$ cat config.mk
export PLATFORM = ihp-sg13g2
export DESIGN_NAME = irq_timer
export DESIGN_NICKNAME = d
export VERILOG_FILES = /design/src/rtl/irq_timer_pkg.sv /design/src/rtl/irq_timer_prescaler.sv /design/src/rtl/irq_timer.sv
export SDC_FILE = /design/constraint.sdc
export NUM_CORES = 1
export LEC_CHECK = 0
export BUFFER_PORTS_ARGS = -buffer_cell sg13g2_buf_2
export CORE_MARGIN = 20
export CORE_UTILIZATION = 53
export DETAILED_ROUTE_END_ITERATION = 6
export PLACE_DENSITY = 0.75
export SLEW_MARGIN = 40
export SYNTH_ARGS = -nofsm -noshare
export SYNTH_HDL_FRONTEND = slang
export SYNTH_HIERARCHICAL = 1
export SYNTH_SLANG_ARGS = --single-unit
export TNS_END_PERCENT = 1
$ cat constraint.sdc
create_clock -name clk -period 4.5 [get_ports clk]
set_clock_uncertainty 0.1 [all_clocks]
set_input_delay 0 -clock clk [delete_from_list [all_inputs] [get_ports clk]]
set_output_delay 0 -clock clk [all_outputs]
set_load 0.02 [all_outputs]
$ cat src/rtl/irq_timer_pkg.sv
// rtl/irq_timer_pkg.sv - register map, CTRL fields, MODE codes and FSM states for irq_timer (IRQ_TIMER_PRESCALE_EN)
package irq_timer_pkg;

    localparam logic [1:0] ADDR_CTRL   = 2'd0;
    localparam logic [1:0] ADDR_PRESET = 2'd1;
    localparam logic [1:0] ADDR_COUNT  = 2'd2;
    localparam logic [1:0] ADDR_RSVD   = 2'd3;

    localparam int CTRL_EN       = 0;
    localparam int CTRL_MODE_LSB = 1;
    localparam int CTRL_IM       = 3;
    localparam int CTRL_PS_LSB   = 4;
    localparam int PS_W          = 4;

    localparam logic [1:0] MODE_ONESHOT = 2'b00;
    localparam logic [1:0] MODE_AUTO    = 2'b01;

    // Only implemented CTRL bits are stored; everything else reads back as 0
`ifdef IRQ_TIMER_PRESCALE_EN
    localparam logic [31:0] CTRL_WMASK = 32'h0000_00FF;
`else
    localparam logic [31:0] CTRL_WMASK = 32'h0000_000F;
`endif

    typedef enum logic [1:0] {
        ST_IDLE = 2'd0,
        ST_LOAD = 2'd1,
        ST_CNT  = 2'd2,
        ST_INT  = 2'd3
    } state_e;

    function automatic logic is_auto(input logic [31:0] ctrl);
        return ctrl[CTRL_MODE_LSB +: 2] == MODE_AUTO;
    endfunction

endpackage

$ cat src/rtl/irq_timer_prescaler.sv
// rtl/irq_timer_prescaler.sv - divide-by-(PS+1) tick generator for the count phase
module irq_timer_prescaler
    import irq_timer_pkg::*;
(
    input  logic            clk,
    input  logic            reset,
    input  logic            clr_i,
    input  logic            run_i,
    input  logic [PS_W-1:0] ps_i,
    output logic            tick_o
);

    logic [PS_W-1:0] div_q, div_d;

    assign tick_o = run_i && (div_q == ps_i);

    always_comb begin
        div_d = div_q;
        if (clr_i) begin
            div_d = '0;
        end else if (run_i) begin
            div_d = tick_o ? '0 : div_q + 1'b1;
        end
    end

    always_ff @(posedge clk or negedge reset) begin
        if (!reset) begin
            div_q <= '0;
        end else begin
            div_q <= div_d;
        end
    end

endmodule

$ cat src/rtl/irq_timer.sv
// rtl/irq_timer.sv - CPU-programmable countdown timer with registered interrupt (optional prescaler: IRQ_TIMER_PRESCALE_EN)
module irq_timer
    import irq_timer_pkg::*;
#(
    parameter logic [31:0] RESET_PRESET = 32'h0000_0000
) (
    input  logic        clk,
    input  logic        reset,
    input  logic [1:0]  addr,
    input  logic        we,
    input  logic [31:0] wdata,
    output logic [31:0] rdata,
    output logic        irq
);

    state_e      state_q, state_d;
    logic [31:0] ctrl_q, ctrl_d;
    logic [31:0] preset_q, preset_d;
    logic [31:0] count_q, count_d;
    logic        flag_q, flag_d;
    logic        irq_q, irq_d;
    logic        wr_ctrl, wr_preset, en_now, tick, fsm_set, fsm_clr;

    assign wr_ctrl   = we && (addr == ADDR_CTRL);
    assign wr_preset = we && (addr == ADDR_PRESET);
    // A CTRL write clearing EN freezes COUNT on the same edge it lands
    assign en_now    = wr_ctrl ? wdata[CTRL_EN] : ctrl_q[CTRL_EN];

`ifdef IRQ_TIMER_PRESCALE_EN
    irq_timer_prescaler u_prescaler (
        .clk    (clk),
        .reset  (reset),
        .clr_i  (state_q == ST_LOAD),
        .run_i  ((state_q == ST_CNT) && en_now),
        .ps_i   (ctrl_q[CTRL_PS_LSB +: PS_W]),
        .tick_o (tick)
    );
`else
    assign tick = 1'b1;
`endif

    always_comb begin
        state_d  = state_q;
        ctrl_d   = ctrl_q;
        preset_d = preset_q;
        count_d  = count_q;
        fsm_set  = 1'b0;
        fsm_clr  = 1'b0;
        case (state_q)
            ST_IDLE: begin
                if (ctrl_q[CTRL_EN]) begin
                    state_d = ST_LOAD;
                end
            end
            ST_LOAD: begin
                count_d = preset_q;
                state_d = ST_CNT;
            end
            ST_CNT: begin
                if (!en_now) begin
                    state_d = ST_IDLE;
                end else if (tick) begin
                    // PRESET=0 behaves as 1: expiry on the first counting tick
                    if (count_q <= 32'd1) begin
                        count_d = '0;
                        fsm_set = 1'b1;
                        state_d = ST_INT;
                    end else begin
                        count_d = count_q - 32'd1;
                    end
                end
            end
            ST_INT: begin
                if (is_auto(ctrl_q)) begin
                    fsm_clr = 1'b1;
                    state_d = ST_LOAD;
                end else begin
                    ctrl_d[CTRL_EN] = 1'b0;
                    state_d         = ST_IDLE;
                end
            end
            default: state_d = ST_IDLE;
        endcase

        // CPU write overrides the FSM's EN clear on the same edge
        if (wr_ctrl) begin
            ctrl_d = wdata & CTRL_WMASK;
        end
        if (wr_preset) begin
            preset_d = wdata;
        end

        flag_d = flag_q;
        if (wr_ctrl || wr_preset || fsm_clr) begin
            flag_d = 1'b0;
        end
        if (fsm_set) begin
            flag_d = 1'b1;
        end
        irq_d = ctrl_d[CTRL_IM] & flag_d;
    end

    always_ff @(posedge clk or negedge reset) begin
        if (!reset) begin
            state_q  <= ST_IDLE;
            ctrl_q   <= '0;
            preset_q <= RESET_PRESET;
            count_q  <= '0;
            flag_q   <= 1'b0;
            irq_q    <= 1'b0;
        end else begin
            state_q  <= state_d;
            ctrl_q   <= ctrl_d;
            preset_q <= preset_d;
            count_q  <= count_d;
            flag_q   <= flag_d;
            irq_q    <= irq_d;
        end
    end

    always_comb begin
        rdata = '0;
        case (addr)
            ADDR_CTRL:   rdata = ctrl_q;
            ADDR_PRESET: rdata = preset_q;
            ADDR_COUNT:  rdata = count_q;
            default:     rdata = '0;
        endcase
    end

    assign irq = irq_q;

endmodule

==> results.sh, run 1 <==
export IMPL_outcome="finished with violations"
export IMPL_violations="max-fanout violations"
export IMPL_count_of_routing_violations_after_the_opening_detailed_route_iteration=213
export IMPL_critPathArrivalTime_ns=2.08
export IMPL_unrepaired_setup_endpoints_after_global_routing="false"
export IMPL_initial_core_util_pct=55.7
export IMPL_drc=0
export IMPL_postCtsSetupBuffers=0
export IMPL_count_of_pins_over_their_slew_limit=0
export IMPL_numPlacedInstances=517
export IMPL_worst_setup_path_type="reg2reg"
export IMPL_setup_violations_final=0
export IMPL_placementRows=30
export IMPL_drv_fanout=1
export IMPL_first_global_vias=4025
export IMPL_critical_path_max_fanout=8
export IMPL_length_of_routed_metal4_wiring_um=661
export IMPL_numCtsBuffers=17
export IMPL_post_route_min_period_ns=1.98
export IMPL_clk_root_buffer_cell="buf_4"
export IMPL_grtUsageTotal_pct=8.60
export IMPL_die_h_um=159
export IMPL_reg2reg_slack_ns=2.52
export IMPL_critical_path_top_cell_by_count="nor3_2"
export IMPL_timing_final_hold_violations=0
export IMPL_min_period_over_period_pct=44.0
export IMPL_metal3WireLength_mm=7.39
export IMPL_antenna_diode_count=0
export IMPL_nets=610
export IMPL_ys_types=37
export IMPL_die_area_mm2=0.0252
export IMPL_leakagePower_nw=337
export IMPL_max_rail_drop_vdd_uv=3400
export IMPL_tapcell_inserted=0
export IMPL_cp_data_required_time_ns=4.60
export IMPL_viasPerCell=6.66
export IMPL_routedWlPerCell_um=27.3
export IMPL_max_stage_delay_cell_worst_path="nand4_1"
export IMPL_postRouteWirelength_mm=15.8
export IMPL_hold_worst_slack_ns=0.117
export IMPL_syn_cell_area_mm2=0.00746
export IMPL_max_freq_mhz=505
export IMPL_yosysWarnings=3
export IMPL_critical_path_cell_chain="or4_1 > nor3_2 > nand4_1 > nor3_2 > a221oi_1 > o21ai_1"
export IMPL_syn_to_final_growth_pct=21.0
export IMPL_first_pass_iters=4
export IMPL_fraction_of_the_yosys_area_taken_by_sequential_cells_pct=47.3
export IMPL_finish_utilization_pct=67.4
export IMPL_antenna_violating_nets_post_route=0
export IMPL_postSynthRegisterBits=72
export IMPL_core_region_area_mm2=0.0134
export IMPL_globalplace_congestion=0.512
export IMPL_clkTransAtPathRegs_ns=0.03
export IMPL_overflow=0
export IMPL_post_route_cells_drive_above_1_share_pct=18.1
export IMPL_clock_tree_from_tritoncts="done"
export IMPL_whs_path_depth=3
export IMPL_route_vias_total=3856
export IMPL_syn_avg_cell_area_um2=16.8
export IMPL_grt_first_pass_wirelength_mm=25.4
export IMPL_reg2regPathDepth=6
export IMPL_layout_cells_non_filler=579
export IMPL_clock_path_buffers=2
export IMPL_synthesis_nets=482
export IMPL_placement_io_buffers=69
export IMPL_floorplan_io_pins=70
export IMPL_synthCells=445
export IMPL_timing_max_cap_violations=0
export IMPL_cp_slowest_stage_delay_ns=0.50
export IMPL_clk_latency_ns=0.33
export IMPL_antenna_found_initial=0
export IMPL_die_x_um=159
export IMPL_totalNegativeSetupSlack_ns=0
export IMPL_timing_hold_worst_class="in2reg"
export IMPL_crit_path_start_kind="flip-flop"
export IMPL_routedLengthmetal2_mm=7.77
export IMPL_dp_hpwl_mm=12.0
export IMPL_pin_count_of_the_biggest_net_entering_global_routing=17
export IMPL_cts_sink_count=72
export IMPL_worstMarginPinSlew_ns=0.499
export IMPL_power_density_relative_to_cell_area_mw_per_mm2=261
export IMPL_cts_resized=0
export IMPL_cp_end_kind="flip-flop"
export IMPL_cts_max_level=4
export IMPL_yosys_most_used_dff="dfrbpq_1"
export IMPL_timing_slew_headroom_pct=80.1
synthesized netlist by cell type (2+ instances only):
library cell | number | area (µm²)
dfrbpq_1 | 72 | 3530
a22oi_1 | 47 | 510
mux2_1 | 39 | 708
o21ai_1 | 39 | 354
inv_1 | 33 | 180
nand2_1 | 32 | 232
nand3_1 | 26 | 236
nor2_1 | 17 | 123
buf_1 | 16 | 116
and2_1 | 12 | 109
a21oi_1 | 11 | 99.8
nor3_1 | 10 | 90.7
a21o_1 | 8 | 102
buf_2 | 8 | 72.6
nand3b_1 | 8 | 102
and3_1 | 6 | 76.2
buf_4 | 6 | 87.1
nand4_1 | 6 | 65.3
nor2b_1 | 6 | 54.4
or3_1 | 6 | 76.2
nand2b_1 | 5 | 45.4
buf_8 | 4 | 94.3
nor4_2 | 4 | 87.1
or4_2 | 4 | 65.3
or2_1 | 3 | 27.2
a221oi_1 | 2 | 29.0
nand2_2 | 2 | 21.8
nor2_2 | 2 | 21.8
nor3_2 | 2 | 32.7
or4_1 | 2 | 29.0
cells by family after synthesis:
group | synth area share (%)
AO/OA/AOI/OAI | 14.7
flip-flops | 47.3
AND/OR/NAND/NOR | 21.1
buffers and inverters | 7.47
multiplexers | 9.48
power breakdown:
group / switching [mW] / internal (mW)
Combinational: 0.325 / 0.268
Clock: 0.173 / 0.273
Sequential: 0.161 / 1.15
Total: 0.659 / 1.69
final timing paths:
path                                end          from
min in group asynchronous           irq         reset
max in group asynchronous    count_q[1]         reset
max reg2reg                 count_q[28]    count_q[2]
min                        preset_q[25]     wdata[25]
max                         count_q[28]    count_q[2]
min reg2reg                 count_q[30]  preset_q[30]
flip-flops by register name, summed over array words and instances, names as in the netlist:
name and count:
state_q 2, irq 1, preset_q 32, flag_q 1
ctrl_q 4, count_q 32
layer usage:
layer	global-route usage [%]	share of wire, %
Metal5	0	0
Metal4	0.143	4.2
Metal3	13.9	47
Metal2	21.2	49
timing repair:
| item | CTS | global route |
|---|---|---|
| hold buffers | 37 | 0 |
| hold endpoints to repair | 44 | 0 |
| setup endpoints to repair | 0 | 0 |
per-stage QoR:
| stage | instance area [µm²] | setup slack (ns) | power (mW) |
|---|---|---|---|
| after floorplan | 7460 | 3.05 | 1.70 |
| after global placement | 7990 | 2.65 | 1.86 |
| after detailed placement | 7990 | 2.61 | 1.88 |
| after CTS | 9030 | 2.56 | 2.35 |
| after global routing | 9030 | 2.37 | 2.46 |
| final | 9030 | 2.52 | 2.35 |
area by class of cell:
cell class | count | area, µm²
clock buffer | 17 | 392
clock inverter | 8 | 43.5
fill | 638 | 4360
inverter | 34 | 187
multi-input combinational | 305 | 3380
sequential | 72 | 3530
timing repair buffer | 143 | 1500
cells in the final DEF (no fill, tap or decap), drive strengths merged, types with 4 or more instances in the layout:
master / n
dfrbpq: 72
nand3b: 8
nand4: 6
a21o: 8
buf: 123
or3: 7
inv: 42
and3: 6
nor2b: 7
mux2: 39
or2: 4
nand2b: 5
nor2: 19
dlygate4sd3: 37
a21oi: 11
o21ai: 39
nand3: 26
and2: 12
nor3: 12
or4: 6
a22oi: 47
nor4: 5
nand2: 34
worst max-delay path: cells and delay by family (launching register included):
kind | cells | cell delay, ns
and+or+nand+nor | 4 | 1.32
AOI/OAI and AO/OA | 2 | 0.19
DFF | 1 | 0.23
(Power assumes the default switching activity.)
==> run 2, diff against run 1 <==
--- a/config.mk
+++ b/config.mk
@@ -5,11 +5,12 @@
 export SDC_FILE = /design/constraint.sdc
 export NUM_CORES = 1
 export LEC_CHECK = 0
+export ABC_AREA = 1
 export BUFFER_PORTS_ARGS = -buffer_cell sg13g2_buf_2
 export CORE_MARGIN = 20
-export CORE_UTILIZATION = 53
+export CORE_UTILIZATION = 52
 export DETAILED_ROUTE_END_ITERATION = 6
-export PLACE_DENSITY = 0.75
+export PLACE_DENSITY = 0.77
 export SLEW_MARGIN = 40
 export SYNTH_ARGS = -nofsm -noshare
 export SYNTH_HDL_FRONTEND = slang
==> constraint.sdc (replaced) <==
create_clock -name clk -period 1.6 [get_ports clk]
set_clock_uncertainty 0.1 [all_clocks]
set_input_delay 0 -clock clk [delete_from_list [all_inputs] [get_ports clk]]
set_output_delay 0 -clock clk [all_outputs]
set_load 0.02 [all_outputs]
==> run 2 against run 1 <==
  * The flow still finishes with violations (max-fanout violations)
  * Wire length fell by 0.30%
  * Total power rose to 2.8 times the previous value
  * Die area decreased by 0.53%
  * Count of clock-buffer cells in the layout unchanged
  * Register-to-register slack worse by 2.4 ns
  * Non-clock buffer count rose by 23
  * Utilization is 1.5 points higher
  * Critical path type unchanged
  * Critical endpoint is now count_q[21]
==> results.sh, run 2 <==
export IMPL_timing_slew_headroom_pct=89.0
export IMPL_timing_final_hold_violations=0
export IMPL_cts_max_level=4
export IMPL_routedWlPerCell_um=24.0
export IMPL_cts_sink_count=72
export IMPL_pin_count_of_the_biggest_net_entering_global_routing=17
export IMPL_worstHoldEndpoint="preset_q[29]"
export IMPL_clock_path_buffers=2
export IMPL_leakagePower_nw=325
export IMPL_overflow=0
export IMPL_count_of_pins_over_their_slew_limit=0
export IMPL_detailed_place_area_mm2=0.00811
export IMPL_clk_root_buffer_cell="buf_4"
export IMPL_power_density_relative_to_cell_area_mw_per_mm2=725
export IMPL_clkTransAtPathRegs_ns=0.03
export IMPL_antenna_diode_count=0
export IMPL_drv_fanout=1
export IMPL_syn_to_final_growth_pct=27.0
export IMPL_globalplace_congestion=0.511
export IMPL_core_region_area_mm2=0.0134
export IMPL_grt_first_pass_wirelength_mm=24.9
export IMPL_count_of_routing_violations_after_the_opening_detailed_route_iteration=276
export IMPL_combinationalPowerShare_pct=28.2
export IMPL_timing_hold_worst_class="in2reg"
export IMPL_timing_max_cap_violations=0
export IMPL_max_rail_drop_vdd_uv=22500
export IMPL_violations="max-fanout violations"
export IMPL_first_pass_iters=4
export IMPL_filler_cell_count=646
export IMPL_setup_slack_ns=0.0981
export IMPL_numCtsBuffers=17
export IMPL_dp_hpwl_mm=12.0
export IMPL_synth_top_cells_by_area="dfrbpq_1 49%, nand2_1 9.9%, o21ai_1 9.1%, mux2_1 7.2%, a21oi_1 4.0%"
export IMPL_postRouteWirelength_mm=15.8
export IMPL_reg2reg_slack_ns=0.1
export IMPL_syn_cell_area_mm2=0.00727
export IMPL_critPathArrivalTime_ns=1.62
export IMPL_viasPerCell=5.89
export IMPL_post_route_min_period_ns=1.50
export IMPL_max_freq_mhz=666
export IMPL_placement_io_buffers=69
export IMPL_worstMarginPinSlew_ns=0.277
export IMPL_tapcell_inserted=0
export IMPL_layout_cells_non_filler=656
export IMPL_whs_path_depth=3
export IMPL_hold_path_startpoint="wdata[29]"
export IMPL_antenna_violating_nets_post_route=0
export IMPL_crit_path_start_kind="flip-flop"
export IMPL_layout_cells_most_common_list="98 x nand2_1, 78 x buf_2, 73 x o21ai_1"
export IMPL_placementRows=30
export IMPL_clock_tree_from_tritoncts="done"
export IMPL_synthCells=488
export IMPL_ys_types=28
export IMPL_setup_violations_final=0
export IMPL_post_route_cells_drive_above_1_share_pct=17.7
export IMPL_power_frac_seq_pct=52.7
export IMPL_fraction_of_the_yosys_area_taken_by_sequential_cells_pct=48.5
export IMPL_synthesis_nets=525
export IMPL_place_worst_setup_slack_ns=0.0813
export IMPL_antenna_found_initial=0
export IMPL_floorplan_io_pins=70
export IMPL_p_clk_share_pct=19.1
export IMPL_reg2regPathDepth=9
export IMPL_post_synth_top_area_fraction_pct=48.5
export IMPL_die_area_mm2=0.0250
export IMPL_worst_setup_path_type="reg2reg"
export IMPL_first_global_vias=4019
export IMPL_intPower_mw=4.76
export IMPL_post_route_cell_area_mm2=0.00923
export IMPL_min_period_over_period_pct=93.9
export IMPL_die_x_um=158
export IMPL_route_vias_total=3863
export IMPL_syn_avg_cell_area_um2=14.9
export IMPL_synth_top_cell_by_area="dfrbpq_1"
export IMPL_synthMostInstantiatedCell="nand2_1"
export IMPL_cp_end_kind="flip-flop"
export IMPL_synth_commonest_cells="99 x nand2_1, 73 x o21ai_1, 72 x dfrbpq_1"
export IMPL_critical_path_max_fanout=7
export IMPL_reg2reg_from="count_q[1]"
export IMPL_cp_data_required_time_ns=1.72
export IMPL_die_h_um=158
export IMPL_largest_registers="count_q: 32 flops, preset_q: 32 flops, ctrl_q: 4 flops"
export IMPL_numPlacedInstances=590
export IMPL_initial_core_util_pct=54.3
export IMPL_layout_commonest_cell="nand2_1"
export IMPL_hold_worst_slack_ns=0.113
export IMPL_unrepaired_setup_endpoints_after_global_routing="true"
export IMPL_net_switching_power_mw=1.93
export IMPL_clk_latency_ns=0.34
export IMPL_switching_share_pct=28.8
export IMPL_total_power_mw=6.69
export IMPL_drc=0
export IMPL_yosys_most_used_dff="dfrbpq_1"
export IMPL_outcome="finished with violations"
export IMPL_nets=687
export IMPL_yosysWarnings=3
export IMPL_postSynthRegisterBits=72
export IMPL_grtUsageTotal_pct=8.79
export IMPL_timing_rr_end="count_q[21]"
[run 2: cell count changes after synthesis, sizes merged, moves of 10 or more]
cell and delta:
nand2 +70, o21ai +34, a22oi -30, a21oi +21
inv +20, nor2 +17, nand3 -12, buf -11
mux2 -10
[run 2: layout make-up]
cell class	instances	area (µm²)	area share, %
clock inverters	8	43.5	0.472
inverters	54	303	3.28
clock buffers	17	392	4.24
repair buffers	166	1730	18.7
multi-input cells	339	3240	35.1
flip-flops and latches	72	3530	38.2
[run 2: repair_timing]
| action | in CTS | in global routing |
|---|---|---|
| setup buffers | 0 | 1 |
| endpoints found under the hold margin | 46 | 0 |
| resized for setup | 0 | 3 |
| hold buffers | 40 | 0 |
| endpoints found under the setup margin | 0 | 19 |
[run 2: worst max-delay path: stages (launching register included)]
cell and delay, ns:
dfrbpq_1 0.22, nor2_2 0.08, nand3_1 0.22, nor3_2 0.12
buf_2 0.17, nand2_2 0.09, nor3_1 0.16, nor2_1 0.07
o21ai_1 0.09, a21oi_1 0.08
[run 2: cell families after synthesis]
group	count (synthesis)	share of synthesized area [%]
buf+inv	77	6.94
simple gates	178	19.8
mux	29	7.24
flops	72	48.5
xor+xnor	4	0.799
compound gates	128	16.7
[run 2: how the worst max path moves through the flow]
| stage | from | to | slack [ns] | cells after the start |
|---|---|---|---|---|
| final | count_q[1] | count_q[21] | 0.1 | 9 |
| after global routing | addr[0] | rdata[20] | -0.02 | 9 |
| after CTS | count_q[1] | count_q[24] | 0.07 | 7 |
| after detailed placement | count_q[1] | count_q[26] | 0.08 | 7 |
| after global placement | count_q[1] | count_q[26] | 0.10 | 7 |
| after floorplan | count_q[1] | count_q[26] | 0.31 | 7 |
[run 2: through the flow]
stage          TNS [ns]  util, %
6_report              0     69.0
3_3_place_gp          0     60.6
2_1_floorplan         0        -
4_1_cts               0     68.7
3_5_place_dp          0     60.6
5_1_grt         -0.0242     69.0
[run 2: power groups by stage]
stage               clock, mW  combinational [mW]  sequential [mW]
floorplan                   0                1.30             3.44
global placement            0                1.73             3.53
global route             1.36                2.10             3.57
detailed placement          0                1.79             3.54
CTS                      1.30                1.88             3.52
finish                   1.28                1.89             3.53
[run 2: routing by layer]
layer / share of wire (%) / GRT usage (%) / wire (µm) / vias to the layer above
Metal1: - / - / - / 2024
Metal2: 55 / 22.9 / 8700 / 1759
Metal3: 42 / 13.2 / 6610 / 80
Metal4: 2.9 / 0.185 / 456 / 0
Metal5: 0 / 0 / 0 / -
